## src/rtl/branch_flush_controller_pkg.sv

```systemverilog
// Shared definitions for the branch flush controller: ROB sizing, FSM encoding
// and the per-ROB-entry branch record.
package branch_flush_controller_pkg;

  localparam int unsigned ROB_IDX_W = 4;
  localparam int unsigned ROB_SIZE  = 32'd1 << ROB_IDX_W;
  localparam int unsigned DATA_W    = 32;
  localparam int unsigned CNT_W     = 4;   // holds FLUSH_CYCLES-1 for FLUSH_CYCLES up to 15

  typedef enum logic [1:0] {
    ST_IDLE  = 2'd0,
    ST_FLUSH = 2'd1,
    ST_DRAIN = 2'd2
  } state_e;

  typedef struct packed {
    logic              pred_taken;
    logic              resolved;
    logic              mispredict;
    logic [DATA_W-1:0] target;
  } bit_entry_t;

endpackage

```

## src/rtl/branch_flush_controller_branch_info_table.sv

```systemverilog
// Per-ROB-entry branch record storage.
// Ports: clk_in/rst_in; issue write port (issue_we_i, issue_id_i, issue_pred_i);
// BCU write port (bcu_we_i, bcu_id_i, bcu_taken_i, bcu_value_i); clear_all_i wipes
// resolved/mispredict in every entry; combinational read port (rd_id_i -> rd_entry_c_o).
module branch_info_table
  import branch_flush_controller_pkg::*;
#(
  parameter int unsigned TBL_IDX_W = 4
) (
  input  logic                 clk_in,
  input  logic                 rst_in,
  input  logic                 issue_we_i,
  input  logic [TBL_IDX_W-1:0] issue_id_i,
  input  logic                 issue_pred_i,
  input  logic                 bcu_we_i,
  input  logic [TBL_IDX_W-1:0] bcu_id_i,
  input  logic                 bcu_taken_i,
  input  logic [DATA_W-1:0]    bcu_value_i,
  input  logic                 clear_all_i,
  input  logic [TBL_IDX_W-1:0] rd_id_i,
  output bit_entry_t           rd_entry_c_o
);

  localparam int unsigned TBL_SIZE = 32'd1 << TBL_IDX_W;

  bit_entry_t tbl_q [TBL_SIZE];
  bit_entry_t tbl_d [TBL_SIZE];

  logic issue_hit;
  logic bcu_hit;

  // Id 0 is the "no entry" encoding and is never written; an issue to the
  // same id as a BCU result in the same cycle takes priority.
  assign issue_hit = issue_we_i && (issue_id_i != '0);
  assign bcu_hit   = bcu_we_i && (bcu_id_i != '0) && !(issue_hit && (issue_id_i == bcu_id_i));

  // Next-state for the whole table.
  always_comb begin
    tbl_d = tbl_q;
    if (bcu_hit) begin
      tbl_d[bcu_id_i].resolved   = 1'b1;
      tbl_d[bcu_id_i].target     = bcu_value_i;
      tbl_d[bcu_id_i].mispredict = (bcu_taken_i != tbl_q[bcu_id_i].pred_taken);
    end
    if (issue_hit) begin
      tbl_d[issue_id_i].pred_taken = issue_pred_i;
      tbl_d[issue_id_i].resolved   = 1'b0;
      tbl_d[issue_id_i].mispredict = 1'b0;
    end
    // Flush entry invalidates every outstanding result, including any landing now.
    if (clear_all_i) begin
      for (int i = 0; i < int'(TBL_SIZE); i++) begin
        tbl_d[i].resolved   = 1'b0;
        tbl_d[i].mispredict = 1'b0;
      end
    end
  end

  always_ff @(posedge clk_in or posedge rst_in) begin
    if (rst_in) begin
      for (int i = 0; i < int'(TBL_SIZE); i++) begin
        tbl_q[i] <= '0;
      end
    end else begin
      tbl_q <= tbl_d;
    end
  end

  // Reads the registered table only: no bypass from a same-cycle BCU write.
  assign rd_entry_c_o = tbl_q[rd_id_i];

endmodule

```

## src/rtl/branch_flush_controller.sv

```systemverilog
// Branch resolution sequencer: records predictions at issue, captures BCU
// outcomes, and on commit of a mispredicted branch runs flush -> drain recovery.
// Ports: clk_in/rst_in; issue_* (branch issue), bcu_* (resolution result),
// commit_* (ROB commit); outputs flush_out, stall_out, redirect_valid/pc,
// bp_update_valid/pc/taken -- all registered.
module branch_flush_controller
  import branch_flush_controller_pkg::*;
#(
  parameter int unsigned ROB_IDX_W    = branch_flush_controller_pkg::ROB_IDX_W,
  parameter int unsigned FLUSH_CYCLES = 2
) (
  input  logic                 clk_in,
  input  logic                 rst_in,
  input  logic                 issue_valid,
  input  logic [ROB_IDX_W-1:0] issue_rob_id,
  input  logic                 issue_pred_taken,
  input  logic [ROB_IDX_W-1:0] bcu_rob_id,
  input  logic                 bcu_taken,
  input  logic [DATA_W-1:0]    bcu_value,
  input  logic                 commit_valid,
  input  logic [ROB_IDX_W-1:0] commit_rob_id,
  input  logic                 commit_is_branch,
  input  logic [DATA_W-1:0]    commit_pc,
  output logic                 flush_out,
  output logic                 stall_out,
  output logic                 redirect_valid,
  output logic [DATA_W-1:0]    redirect_pc,
  output logic                 bp_update_valid,
  output logic [DATA_W-1:0]    bp_update_pc,
  output logic                 bp_update_taken
);

  state_e            state_q, state_d;
  logic [CNT_W-1:0]  cnt_q, cnt_d;

  logic              flush_q, flush_d;
  logic              stall_q, stall_d;
  logic              redirect_valid_q, redirect_valid_d;
  logic [DATA_W-1:0] redirect_pc_q, redirect_pc_d;
  logic              bp_valid_q, bp_valid_d;
  logic [DATA_W-1:0] bp_pc_q, bp_pc_d;
  logic              bp_taken_q, bp_taken_d;

  logic       accept;
  logic       commit_br;
  logic       commit_mis;
  bit_entry_t rd_entry;

  // All inputs are dropped while recovering.
  assign accept     = (state_q == ST_IDLE);
  assign commit_br  = accept && commit_valid && commit_is_branch;
  // An unresolved entry is treated as correctly predicted.
  assign commit_mis = commit_br && rd_entry.resolved && rd_entry.mispredict;

  branch_info_table #(
    .TBL_IDX_W (ROB_IDX_W)
  ) u_table (
    .clk_in       (clk_in),
    .rst_in       (rst_in),
    .issue_we_i   (accept && issue_valid),
    .issue_id_i   (issue_rob_id),
    .issue_pred_i (issue_pred_taken),
    .bcu_we_i     (accept),
    .bcu_id_i     (bcu_rob_id),
    .bcu_taken_i  (bcu_taken),
    .bcu_value_i  (bcu_value),
    .clear_all_i  (commit_mis),
    .rd_id_i      (commit_rob_id),
    .rd_entry_c_o (rd_entry)
  );

  // State and flush counter registers.
  always_ff @(posedge clk_in or posedge rst_in) begin
    if (rst_in) begin
      state_q <= ST_IDLE;
      cnt_q   <= '0;
    end else begin
      state_q <= state_d;
      cnt_q   <= cnt_d;
    end
  end

  // Next-state: FLUSH holds for FLUSH_CYCLES cycles, DRAIN for one.
  always_comb begin
    state_d = state_q;
    cnt_d   = cnt_q;
    case (state_q)
      ST_IDLE: begin
        if (commit_mis) begin
          state_d = ST_FLUSH;
          cnt_d   = CNT_W'(FLUSH_CYCLES - 1);
        end
      end
      ST_FLUSH: begin
        if (cnt_q == '0) begin
          state_d = ST_DRAIN;
        end else begin
          cnt_d = cnt_q - CNT_W'(1);
        end
      end
      ST_DRAIN: state_d = ST_IDLE;
      default:  state_d = ST_IDLE;
    endcase
  end

  // Output next values; registered below so they track state_d one edge later.
  always_comb begin
    flush_d          = (state_d == ST_FLUSH);
    stall_d          = (state_d != ST_IDLE);
    redirect_valid_d = commit_mis;
    redirect_pc_d    = commit_mis ? rd_entry.target : '0;
    bp_valid_d       = commit_br;
    bp_pc_d          = commit_br ? commit_pc : '0;
    // Stored direction: the prediction, flipped if resolved as mispredicted.
    bp_taken_d       = commit_br &&
                       (rd_entry.pred_taken ^ (rd_entry.resolved && rd_entry.mispredict));
  end

  always_ff @(posedge clk_in or posedge rst_in) begin
    if (rst_in) begin
      flush_q          <= 1'b0;
      stall_q          <= 1'b0;
      redirect_valid_q <= 1'b0;
      redirect_pc_q    <= '0;
      bp_valid_q       <= 1'b0;
      bp_pc_q          <= '0;
      bp_taken_q       <= 1'b0;
    end else begin
      flush_q          <= flush_d;
      stall_q          <= stall_d;
      redirect_valid_q <= redirect_valid_d;
      redirect_pc_q    <= redirect_pc_d;
      bp_valid_q       <= bp_valid_d;
      bp_pc_q          <= bp_pc_d;
      bp_taken_q       <= bp_taken_d;
    end
  end

  assign flush_out       = flush_q;
  assign stall_out       = stall_q;
  assign redirect_valid  = redirect_valid_q;
  assign redirect_pc     = redirect_pc_q;
  assign bp_update_valid = bp_valid_q;
  assign bp_update_pc    = bp_pc_q;
  assign bp_update_taken = bp_taken_q;

endmodule

```

## config.mk

```make
export PLATFORM = asap7
export DESIGN_NAME = branch_flush_controller
export DESIGN_NICKNAME = d
export VERILOG_FILES = /design/src/rtl/branch_flush_controller_pkg.sv /design/src/rtl/branch_flush_controller_branch_info_table.sv /design/src/rtl/branch_flush_controller.sv
export SDC_FILE = /design/constraint.sdc
export NUM_CORES = 1
export LEC_CHECK = 0
export BUFFER_PORTS_ARGS = -buffer_cell BUFx2_ASAP7_75t_R
export CORE_UTILIZATION = 62
export CORNER = WC
export CTS_BUF_LIST = BUFx8_ASAP7_75t_R
export CTS_CLUSTER_DIAMETER = 20
export DETAILED_ROUTE_END_ITERATION = 7
export PLACE_DENSITY = 0.86
export REMOVE_ABC_BUFFERS = 1
export SLEW_MARGIN = 20
export SYNTH_ARGS = -nofsm -noshare
export SYNTH_HDL_FRONTEND = slang
export SYNTH_HIERARCHICAL = 1
export SYNTH_MINIMUM_KEEP_SIZE = 0
export SYNTH_SLANG_ARGS = --single-unit
```

## constraint.sdc

```tcl
# times in ps, capacitances in fF
create_clock -name clk_in -period 3300 [get_ports clk_in]
set_input_delay 495 -clock clk_in [delete_from_list [all_inputs] [get_ports clk_in]]
set_output_delay 495 -clock clk_in [all_outputs]
set_load 1 [all_outputs]
```

==> After elaboration in Yosys (flattened, before gate mapping) <==
Cells that the tools add are included.
{ "op_classes": {"add_sub_neg": 1, "mul": 0, "n_div": 0, "n_lt_le_gt_ge": 5, "eq_ne": 6, "shifts": 0, "mux": 50, "bitwise": 4, "n_reduce_logical": 21} }
{ "op_table": {"columns": ["cell", "n"], "rows": [
  ["$bwmux W560", 6],
  ["$mux W560", 2],
  ["$demux W35 S4", 6],
  ["$bmux W35 S4", 2],
  ["$mux W35", 5],
  ["$mux W32", 3],
  ["$mux W34", 2],
  ["$mux W33", 2],
  ["$mux W2", 18],
  ["$ge A5 B5 Y1 const B", 3],
  ["$not A4 Y5", 3],
  ["$logic_and A1 B1 Y1", 13],
  ["$lt A5 B1 Y1 const B", 2],
  ["$mux W4", 2],
  ["$pmux W4 S2", 1],
  ["$reduce_bool A4 Y1", 2],
  ["$eq A2 B1 Y1 const B", 2],
  ["$eq A4 B4 Y1", 1],
  ["$logic_not A4 Y1", 1],
  ["$pmux W2 S2", 1],
  ["$reduce_bool A2 Y1", 2],
  ["$sub A4 B1 Y4 const B", 1],
  ["$reduce_and A3 Y1", 1],
  ["$logic_not A2 Y1", 1],
  ["5 further kinds", 5]
]} }
{ "word_totals": {"ff_bits": 635, "latch_bits": 0, "ram_bits": 0, "romBits": 0, "out_inout_bits": 69, "wordCells": 160, "mem_count": 0} }

==> Longest topological paths before layout <==
Gate-level depths: netlist of run 1.
{ "depth": {"depth_word": 14, "ltp_mapped": 15, "ltp_nobuf": 11} }

==> Cells and area by module <==
Netlist of run 1, hierarchy kept.
{ "by_module_without_submodules": {"columns": ["module", "n_inst", "cells_each", "area_each_um2", "seq_area_each_um2"], "rows": [
  ["branch_info_table", 1, 2757, 415.268, 199.775],
  ["branch_flush_controller", 1, 250, 41.188, 28.052]
]} }

==> Worst setup path after synthesis of run 1 <==
OpenSTA, ideal clock, no wires.
{ "synth_timing": {"kind": "input -> register", "startpoint": "input commit_rob_id[0]", "endpoint": "register u_table/tbl_q[67] in the netlist's numbering", "setup_ps": 35.6, "arrival_ps": 1070.2, "required_time_ps": 3264.4, "setup_slack_ps": 2194.2, "path_stages": 14, "n_path_buf": 5, "cell_sequence": "BUFx2 -> BUFx2 -> BUFx2 -> NOR2x1 -> AO221x1 -> OAI22x1 -> AO21x1 -> AND2x2 -> AND2x4 -> BUFx2 -> BUFx2 -> OR3x1 -> INVx1 -> AO22x1"} }
{ "synth_lines": {"columns": ["item", "line", "text"], "rows": [
  ["from (decl)", "branch_flush_controller.sv:21", "input logic [ROB_IDX_W-1:0] commit_rob_id,"],
  ["to (signal assigned)", "branch_flush_controller_branch_info_table.sv:65", "tbl_q <= tbl_d;"],
  ["to (decl)", "branch_flush_controller_branch_info_table.sv:26", "bit_entry_t tbl_q [TBL_SIZE];"]
]} }

==> results.yml, run 1 <==
drt:
  drtIter0Drc: 750
  drc_errors: 0
  wl_per_cell_um: 2.47
  finalWirelength_mm: 9.62
  dr_wl_m3_mm: 4.86
  num_vias: 30500
  antenna_left: 0
  wl_m4_mm: 1.48
  m2_length_mm: 3.08
  drtPass1Iterations: 4
  drt-vias-per-instance: 7.83
floorplan:
  ios: 152
  dieWidth_um: 29.1
  std_cell_rows: 100
  die_h_um: 29.1
  die-area_sq_um: 849
  core_sq_um: 730
  start_util_pct: 62.5
critical_path:
  setup.worst_path.class: "input pin to flop"
  end_kind: "flop"
  slowest_delay_ps: 122
  slowest_stage: "BUFx2"
  path_cells: "BUFx5 > INVx4 > BUFx5 > AO21x1 > AO21x1 > OA211x2 > NOR2x1 > AND2x2 > BUFx2 > AO32x1 > OA21x2"
  worstSetupStartpointType: "input pin"
  arrival_ps: 1299
  rr_worst_depth: 6
  reg2reg_slack_ps: 2551
  critPathMaxFanout: 51
  r2r_end: "u_table/tbl_q[432]$_DFFE_PP0P_"
  worstPathRequired_ps: 3393
  timing.rr.start: "state_q[1]$_DFF_PP0_"
yosys:
  syn_avg_cell_area_sq_um: 0.152
  async_flop_share_pct: 100
  syn_inst: 3007
  ys_ff_latch: 601
  netlist_area_sq_um: 456
  synth_commonest_cells: "DFFASRHQNx1 (601), OA21x2 (560), NAND2x1 (505)"
  yosysWarningCount: 33
  yosysTopAreaCell: "DFFASRHQNx1"
  synth_top_area_share_pct: 49.9
  synthTopCellsByArea: "DFFASRHQNx1 (50%), OA21x2 (13%), NAND2x1 (9.7%), AND2x2 (4.9%), AO21x1 (4.2%)"
  yosysMostFrequentCell: "DFFASRHQNx1"
  ys.flop_type: "DFFASRHQNx1"
  ys_seq_area_share_pct: 49.9
  ys_types: 43
grt:
  grt_use_total_pct: 13.5
  grt_pass1_wl_mm: 15.0
  grt_overflow_total: 0
  grt_pass1_vias: 27400
  grt_max_degree: 108
min_path:
  min_to: "u_table/tbl_q[524]$_DFFE_PP0P_"
  worstHoldStart: "u_table/tbl_q[524]$_DFFE_PP0P_"
  min_path_type: "flop to flop"
  worstHoldPathCells: 1
cells_and_area:
  fin_nets: 3681
  drive_gt1_share_pct: 33.7
  fin_area_sq_um: 498
  final_util_pct: 68.2
  regArea_sq_um: 228
  multiInputGateArea_sq_um: 195
  syn2layout_area_growth_pct: 9.10
  fillers: 3639
  diodes: 0
sta:
  tns_ps: 0
  fin_ws_ps: 2095
  period_share_pct: 36.5
  fin_skew_ps: 8.99
  rsz0062_at_grt: "false"
  setup_violations: 0
  slew_headroom_pct: 17.1
  finalHoldViolCount: 0
  drv_slew: 0
  timing.final.crit_period_ps: 1205
  worst_pin_slew_ps: 265
  clock.fmax_mhz: 830
run_status:
  status: "complete, no violations"
placed_design:
  place_ws_ps: 1994
  placed_cell_area_sq_um: 478
  gp_congestion: 0.557
  dp_hpwl_mm: 5.37
  placement.io_buffers: 151
clock_network:
  clock_path_buffers: 3
  cts.sinks: 601
  cts_tree: "done"
  path_clk_slew_ps: 22
  cts_buffers: 73
  ctsResizeCount: 0
  root_buffer: "BUFx8"
  clock_latency_ps: 130
  h-tree-depth: 3
  cts_setup_buffers: 0
  cts_hold_buffers: 0
job:
  drv_cap: 0
pwr:
  leakage_nw: 4620
  power.total_w: 0.000687
  max-vdd-ir-drop_mv: 0.767
  power_density_nw_per_um2: 1380
critical path: cells and delay by family:
| kind | cells | cell delay (ps) |
|---|---|---|
| and+or+nand+nor | 2 | 100 |
| buffers and inverters | 4 | 416 |
| AOI/OAI and AO/OA | 5 | 236 |
routing by layer:
| layer | up-vias | track usage [%] |
|---|---|---|
| M2 | 17000 | 33.0 |
| M4 | 217 | 3.21 |
| M6 | 0 | 0 |
| M5 | 2 | 2.15 |
| M1 | 10600 | - |
| M3 | 2623 | 27.9 |
| M7 | - | 0 |
cell type report:
type / instances / area share, %
clock buffers: 91 / 3.20
repair buffers: 203 / 3.70
inverters: 132 / 1.21
well taps: 251 / 1.47
clock inverters: 32 / 0.302
multi-input cells: 1986 / 39.1
flip-flops and latches: 601 / 45.7
tie cells: 601 / 5.28
flip-flops by register name (all words and copies together), names as in the netlist:
signal           cells
bp_update_pc        32
bp_update_taken      1
bp_update_valid      1
cnt_q                4
redirect_pc         32
redirect_valid       1
stall_out            1
state_q              2
u_table/tbl_q      527
metrics by stage:
stage | instances | hold WS, ps
2_1_floorplan | 3320 | 79.3
3_3_place_gp | 3764 | 82.8
5_1_grt | 3897 | 86.4
3_5_place_dp | 3764 | 83.5
4_1_cts | 3887 | 83.5
6_report | 3897 | 83.2
worst max-delay path by stage:
stage	from	to	slack [ps]	depth (start not counted)
2_1_floorplan	rst_in	u_table/tbl_q[0]$_DFFE_PP0P_	214	1
3_3_place_gp	commit_rob_id[1]	cnt_q[0]$_DFFE_PP0P_	1994	11
3_5_place_dp	commit_rob_id[1]	cnt_q[0]$_DFFE_PP0P_	1994	11
4_1_cts	commit_rob_id[1]	cnt_q[0]$_DFFE_PP0P_	2122	11
5_1_grt	commit_rob_id[1]	cnt_q[0]$_DFFE_PP0P_	2097	11
6_report	commit_rob_id[1]	cnt_q[0]$_DFFE_PP0P_	2095	11
cell usage in the layout, fill, tap and decap left out, drive strengths merged, types with 37 or more instances in the layout:
cell       instances
DFFASRHQN        601
TIEHI            601
OA21             560
NAND2            505
BUF              294
AND2             259
AO21             222
INV              164
OAI21            109
AND3              43
NOR2              42
AO221             39
OR2               37
power by group:
group	total (W)	switching, W	leakage, nW	internal, W
logic	0.000230	0.0000884	2730	0.000139
clock network	0.000133	0.0000589	314	0.0000742
registers	0.000323	0.0000507	1570	0.000271
total	0.000687	0.000198	4620	0.000484
logic make-up after synthesis:
logic type	synth area share, %
AOI/OAI and AO/OA	24.3
DFF	49.9
and+or+nand+nor	18.2
other	0.0192
xor gates and xnor gates	0.144
buffers and inverters	7.41
(Power assumes the default switching activity.)
==> run 2: changes to the inputs <==
Settings changed: ABC_AREA set to 1, CORE_UTILIZATION 62 to 57, PLACE_DENSITY 0.86 to 0.84.
Clock period 3300 ps to 1000 ps, I/O delays scaled along.
==> run 2 against run 1 <==
  * Sequential share of layout area increased by 0.60 points
  * Synthesized area down 3.1%
  * Final cell count up 2.3%
  * Critical path depth is 2 lower
  * Largest power group unchanged
==> results.yml, run 2 <==
cells_and_area:
  multiInputGateArea_sq_um: 187
  drive_gt1_share_pct: 12.4
  fillers: 3739
  fin_area_sq_um: 492
  regMostFlops: "u_table/tbl_q"
  diodes: 0
  fin_nets: 3772
  final_common_cell: "AO21x1"
  largest_register_ffs: 527
  final_cell_mix: "AO21x1 (983), DFFASRHQNx1 (601), TIEHIx1 (601)"
  regArea_sq_um: 228
  syn2layout_area_growth_pct: 11.2
  final_util_pct: 64.2
sta:
  fin_skew_ps: 8.36
  slew_headroom_pct: 22.0
  rsz0062_at_grt: "false"
  fin_ws_ps: 297
  drv_slew: 0
  worst_pin_slew_ps: 250
  setup_violations: 0
  period_share_pct: 70.3
  timing.final.crit_period_ps: 703
  clock.fmax_mhz: 1420
  finalHoldViolCount: 0
critical_path:
  crit_start: "state_q[0]$_DFF_PP0_"
  timing.rr.start: "state_q[0]$_DFF_PP0_"
  cp_num_buf_inv: 2
  cp_num_cells: 9
  r2r_end: "u_table/tbl_q[291]$_DFFE_PP0P_"
  cpMostUsedCell: "NOR2x1"
  end_kind: "flop"
  critPathMaxFanout: 28
  arrival_ps: 800
  worstPathRequired_ps: 1096
  setup.worst_path.class: "flop to flop"
  worstSetupStartpointType: "flop"
  slowest_stage: "NOR2x1"
  path_cells: "AND3x1 > INVx1 > AOI21x1 > NAND2x1 > OAI21x1 > NOR2x1 > BUFx5 > NOR2x1 > AO21x1"
  rr_worst_depth: 9
  slowest_delay_ps: 127
  crit_family: "simple AND/OR/NAND/NOR gates"
  reg2reg_slack_ps: 297
  endpoint: "u_table/tbl_q[291]$_DFFE_PP0P_"
placed_design:
  gp_congestion: 0.578
  dp_hpwl_mm: 5.95
  placement.io_buffers: 151
  placed_cell_area_sq_um: 474
  place_ws_ps: 205
clock_network:
  cts_tree: "done"
  clock_latency_ps: 129
  path_clk_slew_ps: 23
  cts_setup_buffers: 0
  ctsResizeCount: 0
  h-tree-depth: 3
  cts_hold_buffers: 0
  clock_path_buffers: 3
  root_buffer: "BUFx8"
  cts.sinks: 601
  cts_buffers: 73
yosys:
  synthTopCellsByArea: "DFFASRHQNx1 (52%), AO21x1 (19%), NOR2x1 (11%), BUFx2 (3.1%), NAND2x1 (2.5%)"
  yosysWarningCount: 33
  ys_seq_area_share_pct: 51.5
  netlist_area_sq_um: 442
  ys_ff_latch: 601
  synth_commonest_cells: "AO21x1 (983), DFFASRHQNx1 (601), NOR2x1 (545)"
  syn_inst: 3057
  ys.flop_type: "DFFASRHQNx1"
  yosysTopAreaCell: "DFFASRHQNx1"
  ys_types: 29
  yosysMostFrequentCell: "AO21x1"
  syn_avg_cell_area_sq_um: 0.145
  synth_top_area_share_pct: 51.5
  async_flop_share_pct: 100
floorplan:
  dieWidth_um: 29.8
  std_cell_rows: 102
  ios: 152
  start_util_pct: 57.7
  core_sq_um: 766
  die-area_sq_um: 891
  die_h_um: 29.8
drt:
  dr_wl_m3_mm: 4.82
  m2_length_mm: 3.14
  drc_errors: 0
  drt-vias-per-instance: 7.72
  num_vias: 30800
  finalWirelength_mm: 9.78
  antenna_left: 0
  drtIter0Drc: 1110
  wl_per_cell_um: 2.45
  drtPass1Iterations: 6
  wl_m4_mm: 1.61
pwr:
  power_density_nw_per_um2: 4110
  leakage_nw: 4180
  max-vdd-ir-drop_mv: 1.46
grt:
  grt_pass1_wl_mm: 15.0
  grt_use_total_pct: 13.0
  grt_overflow_total: 0
  grt_max_degree: 91
  grt_pass1_vias: 27200
min_path:
  min_path_type: "input pin to flop"
run_status:
  status: "complete, no violations"
job:
  drv_cap: 0
[run 2: changes by cell type after synthesis, sizes merged, moves of 22 or more]
cell   change
AND2     -191
AO21     +761
AO221     -27
AOI21     +76
BUF       -22
INV       +24
NAND2    -372
NOR2     +504
OA21     -516
OAI21     -65
OR2       -36
[run 2: per-layer routing]
layer	up-vias	global-route usage [%]
M7	-	0
M6	2	0
M5	2	2.04
M4	189	3.15
M3	2807	26.6
M2	17000	32.3
M1	10800	-
[run 2: worst min path at each step]
stage / startpoint / endpoint / slack, ps / cells after the start
6_report: commit_pc[10] / bp_update_pc[10]$_DFF_PP0_ / 50 / 2
3_5_place_dp: cnt_q[3]$_DFFE_PP0P_ / cnt_q[3]$_DFFE_PP0P_ / 87 / 1
4_1_cts: commit_pc[31] / bp_update_pc[31]$_DFF_PP0_ / 43 / 2
3_3_place_gp: cnt_q[3]$_DFFE_PP0P_ / cnt_q[3]$_DFFE_PP0P_ / 86 / 1
2_1_floorplan: cnt_q[3]$_DFFE_PP0P_ / cnt_q[3]$_DFFE_PP0P_ / 82 / 1
5_1_grt: commit_pc[25] / bp_update_pc[25]$_DFF_PP0_ / 39 / 2
[run 2: logic make-up (layout without fill, tap and decap cells)]
group | count (synthesis) | after routing | share of synthesized area (%)
buffers and inverters | 420 | 496 | 6.22
xor gates and xnor gates | 4 | 4 | 0.145
DFF | 601 | 601 | 51.5
other | 2 | 601 | 0.0198
AOI/OAI and AO/OA | 1202 | 1202 | 25.3
and+or+nand+nor | 828 | 828 | 16.7
[run 2: final cells by class]
type / count / share of cell area, %
Clock buffer: 84 / 2.99
Tap cell: 256 / 1.52
Tie cell: 601 / 5.35
Timing Repair Buffer: 222 / 4.00
Inverter: 156 / 1.45
Multi-Input combinational cell: 2034 / 38.0
Sequential cell: 601 / 46.4
Clock inverter: 34 / 0.362
[run 2: through the flow]
stage	cells	hold slack [ps]	total power, W	setup TNS, ps
floorplan	3392	81.8	0.00153	-961273
global placement	3864	86.4	0.00158	0
detailed placement	3866	87.1	0.00159	0
CTS	3984	43.4	0.00201	0
global route	3988	39.4	0.00208	0
finish	3988	50.3	0.00202	0
[run 2: worst register-to-register path: stages (launching register included)]
cell	delay, ps
DFFASRHQNx1	118
AND3x1	77
INVx1	34
AOI21x1	28
NAND2x1	26
OAI21x1	78
NOR2x1	127
BUFx5	114
NOR2x1	40
AO21x1	30
[run 2: where the power goes]
part           leakage (nW)  switching [W]  total [W]  internal [W]
registers              1370       0.000164   0.000985      0.000820
clock network           296       0.000195   0.000424      0.000228
logic                  2520       0.000272   0.000610      0.000335
==> run 3: changes to the inputs <==
Clock period 1000 ps to 620 ps, I/O delays scaled along.
==> run 3 against run 2 <==
  * Setup slack worse by 260 ps
  * Fmax is 21% higher
  * Die area is the same
  * Final cell count is 2.8% higher
  * Clock skew is 1.3 ps higher
  * Design area rose by 2.2%
  * Non-clock buffer count increased by 94
  * Critical path type unchanged
==> results.yml, run 3 (synthesized netlist as in run 2, its figures left out) <==
sta:
  fin_skew_ps: 9.68
  period_share_pct: 93.7
  worst_pin_slew_ps: 225
  drv_slew: 0
  setup_violations: 0
  slew_headroom_pct: 29.6
  finalHoldViolCount: 0
  timing.final.crit_period_ps: 581
  clock.fmax_mhz: 1720
  rsz0062_at_grt: "false"
critical_path:
  setup.worst_path.class: "flop to flop"
  arrival_ps: 679
  cpMostUsedCell: "NOR2x1"
  end_kind: "flop"
  slowest_delay_ps: 108
  path_cells: "AND3x1 > INVx1 > AOI21x1 > NAND2x1 > OAI21x1 > NOR2x1 > BUFx3 > NOR2x1 > AO21x1"
  critPathMaxFanout: 11
  slowest_stage: "NOR2x1"
  worstPathRequired_ps: 718
  worstSetupStartpointType: "flop"
floorplan:
  start_util_pct: 57.7
  ios: 152
  core_sq_um: 766
  die_h_um: 29.8
  std_cell_rows: 102
  dieWidth_um: 29.8
  die-area_sq_um: 891
pwr:
  p_int_w: 0.00227
  pwr-share-comb_pct: 30.2
  p_seq_share_pct: 48.0
  max-vdd-ir-drop_mv: 2.48
  power_density_nw_per_um2: 6590
  leakage_nw: 4440
  power_switching_w: 0.00104
  p_clk_share_pct: 21.8
  swShare_pct: 31.5
placed_design:
  gp_congestion: 0.584
  placement.io_buffers: 151
  dp_hpwl_mm: 6.47
  dp.cells: 3927
  placed_cell_area_sq_um: 481
grt:
  grt_pass1_wl_mm: 15.7
  grt_pass1_vias: 28000
  grt_overflow_total: 0
  grt_use_total_pct: 13.6
  grt_max_degree: 77
drt:
  num_vias: 31500
  antenna_left: 0
  finalWirelength_mm: 10.2
  wl_per_cell_um: 2.49
  drt-vias-per-instance: 7.69
  drc_errors: 0
  drtIter0Drc: 948
  drtPass1Iterations: 4
cells_and_area:
  diodes: 0
  fin_area_sq_um: 502
  regMostFlops: "u_table/tbl_q"
  drive_gt1_share_pct: 14.8
  fin_cells: 4098
  fin_nets: 3868
  largest_register_ffs: 527
  final_util_pct: 65.6
  syn2layout_area_growth_pct: 13.6
  final_common_cell: "AO21x1"
  final_cell_mix: "AO21x1 (983), DFFASRHQNx1 (601), TIEHIx1 (601)"
clock_network:
  cts_tree: "done"
  clock_path_buffers: 3
  root_buffer: "BUFx8"
  h-tree-depth: 3
  path_clk_slew_ps: 22
  clock_latency_ps: 133
  cts_buffers: 75
  cts.sinks: 601
min_path:
  min_path_type: "input pin to flop"
job:
  drv_cap: 0
run_status:
  status: "complete, no violations"
==> run 3: routing by layer <==
| metal | vias up | wire length (um) | GRT usage, % |
|---|---|---|---|
| M1 | 11000 | - | - |
| M2 | 17300 | 3200 | 33.0 |
| M3 | 3031 | 5120 | 28.5 |
| M4 | 185 | 1720 | 3.55 |
| M5 | 3 | 185 | 1.85 |
| M6 | 2 | 0 | 0 |
| M7 | - | 0 | 0 |
==> run 3: worst paths after layout <==
check,endpoint,from,slack (ps),cells past startpoint
setup / recovery,u_table/tbl_q[294]$_DFFE_PP0P_,state_q[1]$_DFF_PP0_,39,9
hold / removal,u_table/tbl_q[524]$_DFFE_PP0P_,issue_pred_taken,16,2
setup reg to reg,u_table/tbl_q[294]$_DFFE_PP0P_,state_q[1]$_DFF_PP0_,39,9
hold reg to reg,cnt_q[3]$_DFFE_PP0P_,cnt_q[3]$_DFFE_PP0P_,86,1
max in group asynchronous,u_table/tbl_q[159]$_DFFE_PP0P_,rst_in,379,4
min in group asynchronous,bp_update_pc[19]$_DFF_PP0_,rst_in,17,3
==> run 3: cell type report <==
class,instances,area (sq um)
fillers,3794,264
flip-flops and latches,601,228
multi-input cells,2034,187
repair buffers,316,28.9
tie cells,601,26.3
clock buffers,89,15.6
well taps,256,7.46
inverters,156,7.12
clock inverters,45,2.51
==> run 3: through the flow <==
stage	setup TNS [ps]	total power [W]	worst slack (ps)	hold WS, ps
after floorplan	-1228460	0.00246	-2064	81.8
after global routing	0	0.00341	27.1	6.01
after global placement	0	0.00255	33.2	86.3
after detailed placement	0	0.00258	29.1	85.4
after CTS	0	0.00329	53.2	8.43
final	0	0.00331	39.1	15.8
==> run 3: power by group through the flow <==
stage          combinational, W  clock [W]  sequential, W
3_3_place_gp           0.000957          0        0.00160
5_1_grt                 0.00104   0.000753        0.00161
6_report               0.000999   0.000722        0.00159
3_5_place_dp           0.000980          0        0.00160
4_1_cts                0.000987   0.000720        0.00159
2_1_floorplan          0.000878          0        0.00159
==> run 3: timing repair <==
action | in CTS | in global routing
resized for setup | 0 | 0
endpoints found under the hold margin | 32 | 17
setup buffers | 0 | 0
hold buffers | 32 | 1
==> run 3: critical path: cells and delay by family (launching register included) <==
kind | cells | cell delay (ps)
buffers and inverters | 2 | 107
DFF | 1 | 88
AOI/OAI and AO/OA | 3 | 129
and+or+nand+nor | 4 | 216
